<file path="src/rtl/alu_mdu_seq.sv">
// alu_mdu_seq: ALU op decoder/executor with single-cycle register-output ALU ops
// and an iterative unsigned multiply/divide unit holding HI/LO.
//
// Handshake: an operation transfers on a rising clk edge where in_valid and
// in_ready are both high; in_valid is ignored while in_ready is low. out_valid
// is a one-cycle pulse with no backpressure, so result/zero/err/hi/lo must be
// sampled in that cycle.
module alu_mdu_seq #(
    parameter int WIDTH      = 32,
    parameter bit ENABLE_MDU = 1'b1
) (
    input  logic             clk,
    input  logic             reset,
    input  logic             in_valid,
    output logic             in_ready,
    input  logic [1:0]       alu_op,
    input  logic [5:0]       funct,
    input  logic [WIDTH-1:0] src_a,
    input  logic [WIDTH-1:0] src_b,
    output logic             out_valid,
    output logic [WIDTH-1:0] result,
    output logic             zero,
    output logic             err,
    output logic [WIDTH-1:0] hi,
    output logic [WIDTH-1:0] lo,
    output logic [1:0]       dbg_state
);

    localparam int SHW = $clog2(WIDTH);
    localparam logic [SHW-1:0] LAST_ITER = SHW'(WIDTH - 1);

    typedef enum logic [1:0] {
        S_IDLE = 2'd0,
        S_MUL  = 2'd1,
        S_DIV  = 2'd2
    } state_t;

    state_t           r_state;
    logic             r_in_ready;
    logic             r_out_valid;
    logic [WIDTH-1:0] r_result;
    logic             r_zero;
    logic             r_err;
    logic [WIDTH-1:0] r_hi;
    logic [WIDTH-1:0] r_lo;
    // Working registers: r_acc is the partial product / partial remainder,
    // r_wlo the shifting multiplier / quotient, r_opnd the captured
    // multiplicand / divisor.
    logic [WIDTH-1:0] r_acc;
    logic [WIDTH-1:0] r_wlo;
    logic [WIDTH-1:0] r_opnd;
    logic [SHW-1:0]   r_cnt;

    logic [SHW-1:0]   w_shamt;
    logic             w_legal;
    logic             w_is_mul;
    logic             w_is_div;
    logic [WIDTH-1:0] w_res;
    logic [WIDTH:0]   w_mul_sum;
    logic [WIDTH:0]   w_div_sh;
    logic [WIDTH:0]   w_div_diff;
    logic [WIDTH-1:0] w_iter_hi;
    logic [WIDTH-1:0] w_iter_lo;

    // Decode alu_op/funct and compute the single-cycle result.
    always_comb begin
        w_legal  = 1'b1;
        w_is_mul = 1'b0;
        w_is_div = 1'b0;
        w_res    = '0;
        w_shamt  = src_b[SHW-1:0];
        case (alu_op)
            2'b00: w_res = src_a + src_b;
            2'b01: w_res = src_a - src_b;
            2'b10: begin
                case (funct)
                    6'b100000: w_res = src_a + src_b;
                    6'b100010: w_res = src_a - src_b;
                    6'b100100: w_res = src_a & src_b;
                    6'b100101: w_res = src_a | src_b;
                    6'b100110: w_res = src_a ^ src_b;
                    6'b100111: w_res = ~(src_a | src_b);
                    6'b101010: w_res = {{(WIDTH-1){1'b0}}, ($signed(src_a) < $signed(src_b))};
                    6'b000000: w_res = src_a << w_shamt;
                    6'b000010: w_res = src_a >> w_shamt;
                    6'b011001: begin
                        if (ENABLE_MDU) w_is_mul = 1'b1;
                        else            w_legal  = 1'b0;
                    end
                    6'b011011: begin
                        // All-ones is the divide-by-zero result; the
                        // iterative path overwrites it on completion.
                        if (ENABLE_MDU) begin
                            w_is_div = 1'b1;
                            w_res    = '1;
                        end else begin
                            w_legal  = 1'b0;
                        end
                    end
                    6'b010000: begin
                        if (ENABLE_MDU) w_res   = r_hi;
                        else            w_legal = 1'b0;
                    end
                    6'b010010: begin
                        if (ENABLE_MDU) w_res   = r_lo;
                        else            w_legal = 1'b0;
                    end
                    default: w_legal = 1'b0;
                endcase
            end
            default: w_legal = 1'b0;
        endcase
        if (!w_legal) w_res = '0;
    end

    // One shift-add multiply step or one restoring-divide step.
    always_comb begin
        w_mul_sum  = {1'b0, r_acc} + (r_wlo[0] ? {1'b0, r_opnd} : {(WIDTH+1){1'b0}});
        w_div_sh   = {r_acc, r_wlo[WIDTH-1]};
        w_div_diff = w_div_sh - {1'b0, r_opnd};
        if (r_state == S_MUL) begin
            w_iter_hi = w_mul_sum[WIDTH:1];
            w_iter_lo = {w_mul_sum[0], r_wlo[WIDTH-1:1]};
        end else if (!w_div_diff[WIDTH]) begin
            w_iter_hi = w_div_diff[WIDTH-1:0];
            w_iter_lo = {r_wlo[WIDTH-2:0], 1'b1};
        end else begin
            w_iter_hi = w_div_sh[WIDTH-1:0];
            w_iter_lo = {r_wlo[WIDTH-2:0], 1'b0};
        end
    end

    // Control FSM, operand capture, iteration and registered outputs.
    always_ff @(posedge clk or posedge reset) begin
        if (reset) begin
            r_state     <= S_IDLE;
            r_in_ready  <= 1'b1;
            r_out_valid <= 1'b0;
            r_result    <= '0;
            r_zero      <= 1'b0;
            r_err       <= 1'b0;
            r_hi        <= '0;
            r_lo        <= '0;
            r_acc       <= '0;
            r_wlo       <= '0;
            r_opnd      <= '0;
            r_cnt       <= '0;
        end else begin
            r_out_valid <= 1'b0;
            case (r_state)
                S_IDLE: begin
                    if (in_valid) begin
                        if (w_is_mul) begin
                            r_state    <= S_MUL;
                            r_in_ready <= 1'b0;
                            r_acc      <= '0;
                            r_wlo      <= src_b;
                            r_opnd     <= src_a;
                            r_cnt      <= '0;
                        end else if (w_is_div && (src_b != '0)) begin
                            r_state    <= S_DIV;
                            r_in_ready <= 1'b0;
                            r_acc      <= '0;
                            r_wlo      <= src_a;
                            r_opnd     <= src_b;
                            r_cnt      <= '0;
                        end else begin
                            r_out_valid <= 1'b1;
                            r_result    <= w_res;
                            r_zero      <= (w_res == '0);
                            r_err       <= !w_legal;
                            if (w_is_div) begin
                                r_hi <= src_a;
                                r_lo <= '1;
                            end
                        end
                    end
                end
                S_MUL, S_DIV: begin
                    r_acc <= w_iter_hi;
                    r_wlo <= w_iter_lo;
                    r_cnt <= r_cnt + 1'b1;
                    if (r_cnt == LAST_ITER) begin
                        r_state     <= S_IDLE;
                        r_in_ready  <= 1'b1;
                        r_out_valid <= 1'b1;
                        r_hi        <= w_iter_hi;
                        r_lo        <= w_iter_lo;
                        r_result    <= w_iter_lo;
                        r_zero      <= (w_iter_lo == '0);
                        r_err       <= 1'b0;
                    end
                end
                default: r_state <= S_IDLE;
            endcase
        end
    end

    assign in_ready  = r_in_ready;
    assign out_valid = r_out_valid;
    assign result    = r_result;
    assign zero      = r_zero;
    assign err       = r_err;
    assign hi        = r_hi;
    assign lo        = r_lo;
    assign dbg_state = r_state;

endmodule
</file>
<file path="config.mk">
export PLATFORM = ihp-sg13g2
export DESIGN_NAME = alu_mdu_seq
export DESIGN_NICKNAME = d
export VERILOG_FILES = /design/src/rtl/alu_mdu_seq.sv
export SDC_FILE = /design/constraint.sdc
export NUM_CORES = 1
export LEC_CHECK = 0
export BUFFER_PORTS_ARGS = -buffer_cell sg13g2_buf_2
export CAP_MARGIN = 30
export CORE_MARGIN = 22
export CORE_UTILIZATION = 65
export DETAILED_ROUTE_END_ITERATION = 12
export HOLD_SLACK_MARGIN = 0.06
export PLACE_DENSITY = 0.88
export RECOVER_POWER = 25
export SLEW_MARGIN = 10
export SYNTH_ARGS = -nofsm -noshare
export SYNTH_HDL_FRONTEND = slang
export SYNTH_SLANG_ARGS = --single-unit
</file>
<file path="constraint.sdc">
create_clock -name clk -period 12.35 [get_ports clk]
set_input_delay 1.235 -clock clk [delete_from_list [all_inputs] [get_ports clk]]
set_output_delay 1.235 -clock clk [all_outputs]
set_load 0.01 [all_outputs]
</file>
==> flow_summary.yaml, run 1 <==
run_status:
  outcome: "complete, no violations"
power:
  combPwrFrac: 0.436
  peakVddDrop_mv: 2.18
  p_seq_frac: 0.400
  p_sw_frac: 0.384
  power.internal_mw: 2.16
  p_clk_frac: 0.163
  p_sw_mw: 1.35
  powerDensity_nw_per_um2: 77.1
  p_leak_nw: 1570
clock_network:
  cts_buffers: 31
  cts-root-buf: "buf_8"
  cts_resized: 0
  clk-insertion-delay-late_ns: 0.31
  cts_max_level: 2
  clock_sinks: 203
  cts_setup_buffers: 0
  cts_hold_buf: 0
  cts_tree: "built"
  clockBufferDepth: 3
  clk_pin_slew_worst_paths_ns: 0.03
route:
  postRouteAntennaNets: 0
  finalWirelength_mm: 138
  vias: 30100
  dr.pass1.iters: 5
  route.detailed.drc: 0
  routed_via_density: 8.11
  avgRoutedWirePerCell_um: 37.3
  drtIter0Drc: 4371
global_route:
  grt_max_degree: 9
  grt-ovfl-total: 0
  grt_pass1_wl_mm: 202
  grtUsageTotal: 0.187
  grt_pass1_vias: 26600
  antenna_found_initial: 0
critical_path:
  worstSetupPathType: "in -> reg"
  cp-start-kind: "primary input"
  worstPathMaxFanout: 8
  worstPathCellList: "buf_2, buf_1, buf_1, buf_1, buf_1, buf_1, mux4_1, mux2_1, nor2_1, or3_1, nand4_1, a21oi_1, and3_1, nand4_1, nor4_1, nand4_1, nor4_1, nand4_1, nor4_1, and4_1, nand4_1, o21ai_1"
  cp.required_ns: 12.52
  cpMaxStageDelayCell: "buf_1"
  endpoint_kind: "flip-flop"
  cpPeakStageDelay_ns: 0.33
  arrival_ns: 5.16
sta:
  setup_viol: 0
  fanout_violations: 0
  worst_pin_slew_ns: 0.639
  slew_violations: 0
  clock-skew-final_ns: 0.0153
  rsz0062_at_grt: "no"
  relSlewSlack: 0.745
  finalHoldViolations: 0
  fin_tns_setup_ns: 0
  fin_crit_sh: 0.404
  fmax_mhz: 200
  min_period_ns: 4.99
job:
  drv_cap: 0
logic_synthesis:
  muxShareOfSynthArea: 0.0984
  ys_seq_elements: 203
  yosys.area_share.simple: 0.254
  synth_compound_gate_area_share: 0.240
  synth_warnings: 1
  synth_nets: 3643
  netlist_instances: 3568
  synth_xor_area_frac: 0.0672
  synth.yosys.seq_area_share: 0.228
  avgSynthCellArea_um2: 12.2
  synth_comb_area_leader: "simple AND/OR/NAND/NOR gates"
  synth.distinct_cells: 38
  synth_area_um2: 43600
place:
  dpl_cell_area_um2: 44200
  dp_hpwl_mm: 113
  routabilityCongestion: 0.711
  port_buffers: 176
final_layout:
  fin_nets: 3786
  fin_area_um2: 45500
  insertedDiodeCount: 0
  most-common-layout-cells: "buf_1, o21ai_1, a21oi_1"
  drive_above_1_share: 0.0420
  areaGrowthSynthToFinish_pct: 4.26
  layout_commonest_cell: "buf_1"
floorplan:
  core-area_um2: 66500
  nWellTaps: 0
  die_h_um: 303
  die_x_um: 303
  placementRows: 68
  initial_core_util: 0.656
  design.die.area_um2: 91800
  pin_count: 177
min_path:
  hp-class: "reg -> reg"
[layer usage]
layer	vias up	wire length [um]	global-route usage
Metal1	12900	-	-
Metal2	13800	55200	0.444
Metal3	3145	56700	0.274
Metal4	266	23800	0.0468
Metal5	-	2630	0.00562
[kinds of logic (layout without fill, tap and decap cells)]
kind of cell	count (synthesis)	in the layout
buf+inv	640	784
flops	203	203
xor+xnor	202	202
simple gates	1296	1296
compound gates	1030	1030
mux	197	197
[synth_stat cells (all sizes together)]
| cell | n | area [um2] |
|---|---|---|
| a21o | 48 | 611 |
| a21oi | 344 | 3140 |
| a221oi | 123 | 1790 |
| a22oi | 155 | 1680 |
| and2 | 66 | 599 |
| and3 | 21 | 267 |
| and4 | 11 | 160 |
| buf | 462 | 3920 |
| dfrbpq | 203 | 9940 |
| inv | 178 | 974 |
| mux2 | 161 | 2920 |
| mux4 | 36 | 1370 |
| nand2 | 340 | 2470 |
| nand2b | 101 | 916 |
| nand3 | 127 | 1150 |
| nand3b | 7 | 88.9 |
| nand4 | 58 | 631 |
| nor2 | 310 | 2260 |
| nor2b | 61 | 557 |
| nor3 | 89 | 822 |
| nor4 | 50 | 566 |
| o21ai | 360 | 3270 |
| or2 | 36 | 327 |
| or3 | 12 | 152 |
| or4 | 7 | 102 |
| xnor2 | 139 | 2020 |
| xor2 | 63 | 914 |
[through the flow]
stage	utilization	setup slack, ns	total power [mW]	std cells	hold slack, ns
floorplan	-	7.47	2.43	3568	0.279
global placement	0.664	7.27	2.81	3678	0.275
detailed placement	0.664	7.19	2.88	3678	0.278
CTS	0.686	7.49	3.46	3712	0.294
global route	0.684	7.16	3.64	3712	0.318
finish	0.684	7.36	3.51	3712	0.299
[area by class of cell]
cell class,count,area [um2]
multi-input cells,2725,28800
fillers,3337,21000
flip-flops and latches,203,9940
repair buffers,572,4340
clock buffers,34,1430
inverters,178,974
[worst max-delay path: cells and delay by family]
family | cells | cell delay, ns
AND/OR/NAND/NOR | 12 | 1.88
AO/OA/AOI/OAI | 2 | 0.28
buffers and inverters | 6 | 1.29
multiplexers | 2 | 0.47
[final timing paths]
path                                 start          to  slack, ns  cells past startpoint
worst max-delay path              src_b[0]        zero       7.36                     22
worst min-delay path            result[19]  result[19]       0.30                      2
worst max register to register   r_wlo[31]      hi[11]       8.01                     20
worst min register to register  result[19]  result[19]       0.30                      2
max in group asynchronous            reset  r_opnd[16]       9.46                      8
min in group asynchronous            reset  result[20]       1.31                      2
[power groups by stage]
stage / registers (mW) / clock network [mW] / logic, mW
3_5_place_dp: 1.40 / 0 / 1.48
5_1_grt: 1.42 / 0.584 / 1.64
4_1_cts: 1.40 / 0.565 / 1.50
3_3_place_gp: 1.39 / 0 / 1.42
2_1_floorplan: 1.33 / 0 / 1.10
6_report: 1.40 / 0.573 / 1.53
[flip-flops by register name (all words and copies together), names as in the netlist]
signal     flops
dbg_state      2
out_valid      1
r_opnd        32
zero           1
r_wlo         32
lo            32
result        32
hi            32
in_ready       1
r_cnt          5
r_acc         32
err            1
Note: power is estimated with default switching activity, not from simulation.
==> run 2: changes to the inputs <==
Settings changed: CORE_UTILIZATION 65 to 64, PLACE_DENSITY 0.88 to 0.87.
Clock period 12.35 ns to 5 ns, I/O delays scaled along.
==> run 2 against run 1 <==
Final area rose by 0.16%; total power is 150% higher; sequential power grew to 2.5 times the previous value; global-route usage shrank 0.33 points; hold slack worse by 0.016 ns; sequential cell count is the same; via count decreased by 1.1%.
==> flow_summary.yaml, run 2 (synthesis gave the netlist of run 1 again) <==
sta:
  finalHoldViolations: 0
  worst_pin_slew_ns: 0.580
  slew_violations: 0
  rsz0062_at_grt: "no"
  fanout_violations: 0
  setup_ws_ns: 1.00
  fin_tns_setup_ns: 0
  fin_crit_sh: 0.800
  clock-skew-final_ns: 0.00902
  fmax_mhz: 250
  min_period_ns: 4.00
  setup_viol: 0
  relSlewSlack: 0.768
route:
  routed_via_density: 8.02
  avgRoutedWirePerCell_um: 36.9
  finalWirelength_mm: 137
  wl_metal4_mm: 23.3
  postRouteAntennaNets: 0
  metal3_length_mm: 57.1
  wl_metal2_mm: 54.3
  drtIter0Drc: 3703
  vias: 29800
  dr.pass1.iters: 5
  route.detailed.drc: 0
place:
  dp_slack_ns: 0.899
  port_buffers: 176
  routabilityCongestion: 0.712
  dp_hpwl_mm: 113
  dpl_cell_area_um2: 44200
final_layout:
  fin_area_um2: 45600
  fin_nets: 3787
  insertedDiodeCount: 0
  areaGrowthSynthToFinish_pct: 4.43
  most-common-layout-cells: "buf_1, o21ai_1, a21oi_1"
  drive_above_1_share: 0.0487
  final_core_util: 0.680
  fill_cells: 3293
  layout_commonest_cell: "buf_1"
clock_network:
  clk-insertion-delay-late_ns: 0.31
  cts_max_level: 2
  clock_sinks: 203
  cts_buffers: 31
  clockBufferDepth: 3
  cts_hold_buf: 0
  cts-root-buf: "buf_8"
  clk_pin_slew_worst_paths_ns: 0.03
  cts_setup_buffers: 0
  cts_tree: "built"
  cts_resized: 0
critical_path:
  cpMaxStageDelayCell: "a221oi_1"
  worstSetupPathType: "in -> reg"
  r2r_slack_ns: 1.07
  arrival_ns: 4.17
  endpoint_kind: "flip-flop"
  critPathTopFamily: "compound AO/OA/AOI/OAI gates"
  critPathBufInv: 2
  worstRegToRegCells: 18
  worstPathCellList: "buf_2, buf_1, nand3_1, a221oi_1, a21oi_1, o21ai_1, a221oi_1, a21oi_2, a21oi_2, a221oi_1, o21ai_1, and4_1, a221oi_1, xor2_1, a221oi_1, and4_1, nand4_1, o21ai_1"
  cp-start-kind: "primary input"
  critical_path.most_common_cell: "a221oi_1"
  worstPathMaxFanout: 8
  cp.required_ns: 5.17
  critical_path_depth: 18
  cpPeakStageDelay_ns: 0.42
min_path:
  whs_path_depth: 2
  hp-class: "reg -> reg"
floorplan:
  die_x_um: 305
  initial_core_util: 0.651
  placementRows: 68
  pin_count: 177
  die_h_um: 305
  nWellTaps: 0
  core-area_um2: 67000
  design.die.area_um2: 93100
run_status:
  outcome: "complete, no violations"
global_route:
  grt_pass1_vias: 26700
  grtUsageTotal: 0.184
  grt-ovfl-total: 0
  grt_pass1_wl_mm: 200
  antenna_found_initial: 0
  grt_max_degree: 9
power:
  powerDensity_nw_per_um2: 191
  peakVddDrop_mv: 5.35
  p_leak_nw: 1610
job:
  drv_cap: 0
==> run 2: routing by layer <==
| layer | GRT usage | vias to the layer above | share of wire |
|---|---|---|---|
| Metal2 | 0.429 | 13500 | 0.40 |
| Metal5 | 0.00297 | - | 0.017 |
| Metal1 | - | 12900 | - |
| Metal4 | 0.0497 | 248 | 0.17 |
| Metal3 | 0.275 | 3156 | 0.42 |
==> run 2: layout make-up <==
| class | instances | area [um2] | area share |
|---|---|---|---|
| multi-input cells | 2725 | 28800 | 0.632 |
| clock buffers | 34 | 1430 | 0.0315 |
| flip-flops and latches | 203 | 9940 | 0.218 |
| inverters | 178 | 974 | 0.0214 |
| repair buffers | 573 | 4420 | 0.0969 |
==> run 2: path summary, 6_finish.rpt <==
path                             from         end
min in group asynchronous       reset  result[30]
max in group asynchronous       reset  r_opnd[27]
max reg2reg                  r_acc[0]      hi[13]
min reg2reg                result[25]  result[25]
max                          src_b[0]        zero
min                        result[25]  result[25]
==> run 2: worst reg2reg max path: stages, from the launching register on <==
cell and delay [ns]:
dfrbpq_1 0.28, nand2b_1 0.14, a221oi_1 0.33, o21ai_1 0.15
a21oi_1 0.18, o21ai_1 0.19, a221oi_1 0.32, nor4_1 0.12
o21ai_1 0.22, a22oi_1 0.22, nor3_2 0.15, a221oi_1 0.12
o21ai_1 0.49, buf_8 0.22, buf_1 0.11, nand3_1 0.10
xnor2_1 0.15, a221oi_1 0.18, a21oi_1 0.10
==> run 2: through the flow <==
stage | total power, mW | hold WS, ns | cells
floorplan | 6.00 | 0.279 | 3568
global route | 9.02 | 0.300 | 3713
detailed placement | 7.14 | 0.277 | 3679
CTS | 8.57 | 0.284 | 3713
global placement | 6.98 | 0.276 | 3679
finish | 8.68 | 0.283 | 3713
==> run 2: where the power goes <==
group          total, mW  switching (mW)  internal, mW
Combinational       3.77            2.31          1.45
Sequential          3.50           0.500          3.00
Clock               1.41           0.500         0.911
==> run 3: changes to the inputs <==
Settings changed: ABC_AREA set to 1, CORE_UTILIZATION 64 to 57, PLACE_DENSITY 0.87 to 0.82.
Clock period 5 ns to 3.5 ns, I/O delays scaled along.
==> run 3 against run 2 <==
The run now ends with negative setup slack unresolved; count of clock-buffer cells in the layout unchanged; via count decreased by 7.1%; die area increased by 1.5%; synthesized area decreased by 9.3%; clock power increased by 42%; total power increased by 66%; largest power group unchanged.
==> flow_summary.yaml, run 3 <==
sta:
  fmax_mhz: 285
  worst_pin_slew_ns: 0.495
  setup_ws_ns: -0.00642
  min_period_ns: 3.51
  finalHoldViolations: 0
  fin_crit_sh: 1.00
  rsz0062_at_grt: "yes"
  setup_viol: 3
  slew_violations: 0
  relSlewSlack: 0.803
  fanout_violations: 0
  clock-skew-final_ns: 0.0136
critical_path:
  cp-start-kind: "flip-flop"
  critPathTopFamily: "simple AND/OR/NAND/NOR gates"
  reg2reg_to: "hi[31]"
  cpPeakStageDelay_ns: 0.20
  arrival_ns: 3.70
  critPathBufInv: 4
  endpoint_kind: "flip-flop"
  reg2reg_from: "r_wlo[31]"
  cp.required_ns: 3.69
  worstPathMaxFanout: 7
  critical_path.most_common_cell: "nand2_2"
  worstSetupPathType: "reg -> reg"
  cpMaxStageDelayCell: "dfrbpq_2"
  worstRegToRegCells: 41
  r2r_slack_ns: -0.006
clock_network:
  clock_sinks: 203
  cts_tree: "built"
  cts-root-buf: "buf_8"
  clockBufferDepth: 3
  clk_pin_slew_worst_paths_ns: 0.03
  clk-insertion-delay-late_ns: 0.32
  cts_max_level: 2
  cts_buffers: 31
  cts_hold_buf: 0
route:
  postRouteAntennaNets: 0
  route.detailed.drc: 0
  vias: 27700
  drtIter0Drc: 2950
  avgRoutedWirePerCell_um: 32.3
  routed_via_density: 6.89
  finalWirelength_mm: 130
  dr.pass1.iters: 5
final_layout:
  final_core_util: 0.642
  drive_above_1_share: 0.138
  fin_cells: 4020
  fin_nets: 4093
  most-common-layout-cells: "nand2_1, nor2_1, buf_1"
  layout_commonest_cell: "nand2_1"
  fin_area_um2: 44000
  areaGrowthSynthToFinish_pct: 11.3
  insertedDiodeCount: 0
logic_synthesis:
  avgSynthCellArea_um2: 11.0
  synth_nets: 3683
  synth.distinct_cells: 34
  synth.most_common_cell: "nand2_1"
  netlist_instances: 3608
  synth_largest_area_cell: "dfrbpq_1"
  synth.yosys.seq_area_share: 0.251
  synth_commonest_cells: "nand2_1, nor2_1, o21ai_1, a21oi_1, inv_1"
  netlist.area_leader.share: 0.251
  synth_area_um2: 39500
  synthTopCellsByArea: "dfrbpq_1, nand2_1, o21ai_1"
  synth_warnings: 1
  ys_seq_elements: 203
  yosys_most_used_dff: "dfrbpq_1"
run_status:
  failed_checks: "negative setup slack"
  outcome: "finished with violations"
global_route:
  grt_max_degree: 9
  grt_pass1_wl_mm: 182
  grtUsageTotal: 0.170
  grt-ovfl-total: 0
  grt_pass1_vias: 24700
  antenna_found_initial: 0
floorplan:
  die_x_um: 307
  nWellTaps: 0
  design.die.area_um2: 94500
  die_h_um: 307
  initial_core_util: 0.576
  placementRows: 69
  core-area_um2: 68600
  pin_count: 177
power:
  powerDensity_nw_per_um2: 328
  peakVddDrop_mv: 14.4
  p_leak_nw: 1740
place:
  dpl_cell_area_um2: 41200
  dp_slack_ns: -0.0872
  place_inst: 3926
  routabilityCongestion: 0.696
  dp_hpwl_mm: 105
  port_buffers: 176
min_path:
  hp-class: "reg -> reg"
  whs_path_depth: 2
  hold_end: "result[25]"
  hp-start: "result[25]"
job:
  drv_cap: 0
[run 3: cell count changes after synthesis, sizes merged, moves of 113 or more]
cell | before | now
nor2 | 310 | 481
nand2 | 340 | 783
nand3 | 127 | 246
mux2 | 161 | 14
buf | 462 | 280
a22oi | 155 | 42
inv | 178 | 379
[run 3: worst max-delay path by stage]
stage               from  endpoint  slack [ns]  depth (start not counted)
3_3_place_gp    src_b[0]      zero        0.03                         36
2_1_floorplan   src_b[0]      zero        0.54                         39
6_report       r_wlo[31]    hi[31]      -0.006                         41
4_1_cts        r_wlo[31]    hi[22]        0.01                         39
5_1_grt        r_opnd[1]    hi[31]       -0.27                         37
3_5_place_dp    src_b[1]      zero       -0.09                         41
[run 3: logic make-up (layout without fill, tap and decap cells)]
family          Yosys count  in the layout  share of synthesized area
buf+inv                 661           1073                      0.137
flops                   203            203                      0.251
mux                      14             14                    0.00642
simple gates           1802           1802                      0.375
xor+xnor                 51             51                     0.0187
compound gates          877            877                      0.212
[run 3: metal layers]
metal | up-vias | GRT usage | wire length (um)
Metal5 | - | 0.00484 | 2070
Metal4 | 182 | 0.0397 | 20000
Metal3 | 2251 | 0.268 | 55300
Metal2 | 12500 | 0.383 | 52300
Metal1 | 12700 | - | -
[run 3: cell type report]
cell class | count | area [um2]
Clock inverter | 1 | 7.26
Fill cell | 3908 | 24600
Multi-Input combinational cell | 2744 | 24600
Sequential cell | 203 | 9950
Clock buffer | 34 | 1410
Timing Repair Buffer | 659 | 5890
Inverter | 379 | 2150
[run 3: report_power, final]
group	internal (mW)	switching, mW
Sequential	4.50	0.662
Combinational	2.78	4.50
Clock	1.28	0.717
[run 3: worst reg2reg max path, delay by kind of cell (launching register included)]
kind | cells | stage delay (ns)
flops | 1 | 0.20
buf+inv | 4 | 0.35
simple gates | 35 | 2.51
compound gates | 2 | 0.36
[run 3: repair_timing]
action,4_1_cts,5_1_grt
gates resized for setup,0,152
endpoints found under the hold margin,0,0
endpoints found under the setup margin,0,64
setup buffers,0,64
[run 3: through the flow]
step	power, mW	setup TNS [ns]	hold slack, ns
floorplan	9.43	0	0.265
global placement	11.2	0	0.274
detailed placement	11.3	-0.0872	0.287
CTS	13.4	0	0.295
global route	15.1	-10.21	0.311
finish	14.4	-0.0129	0.294
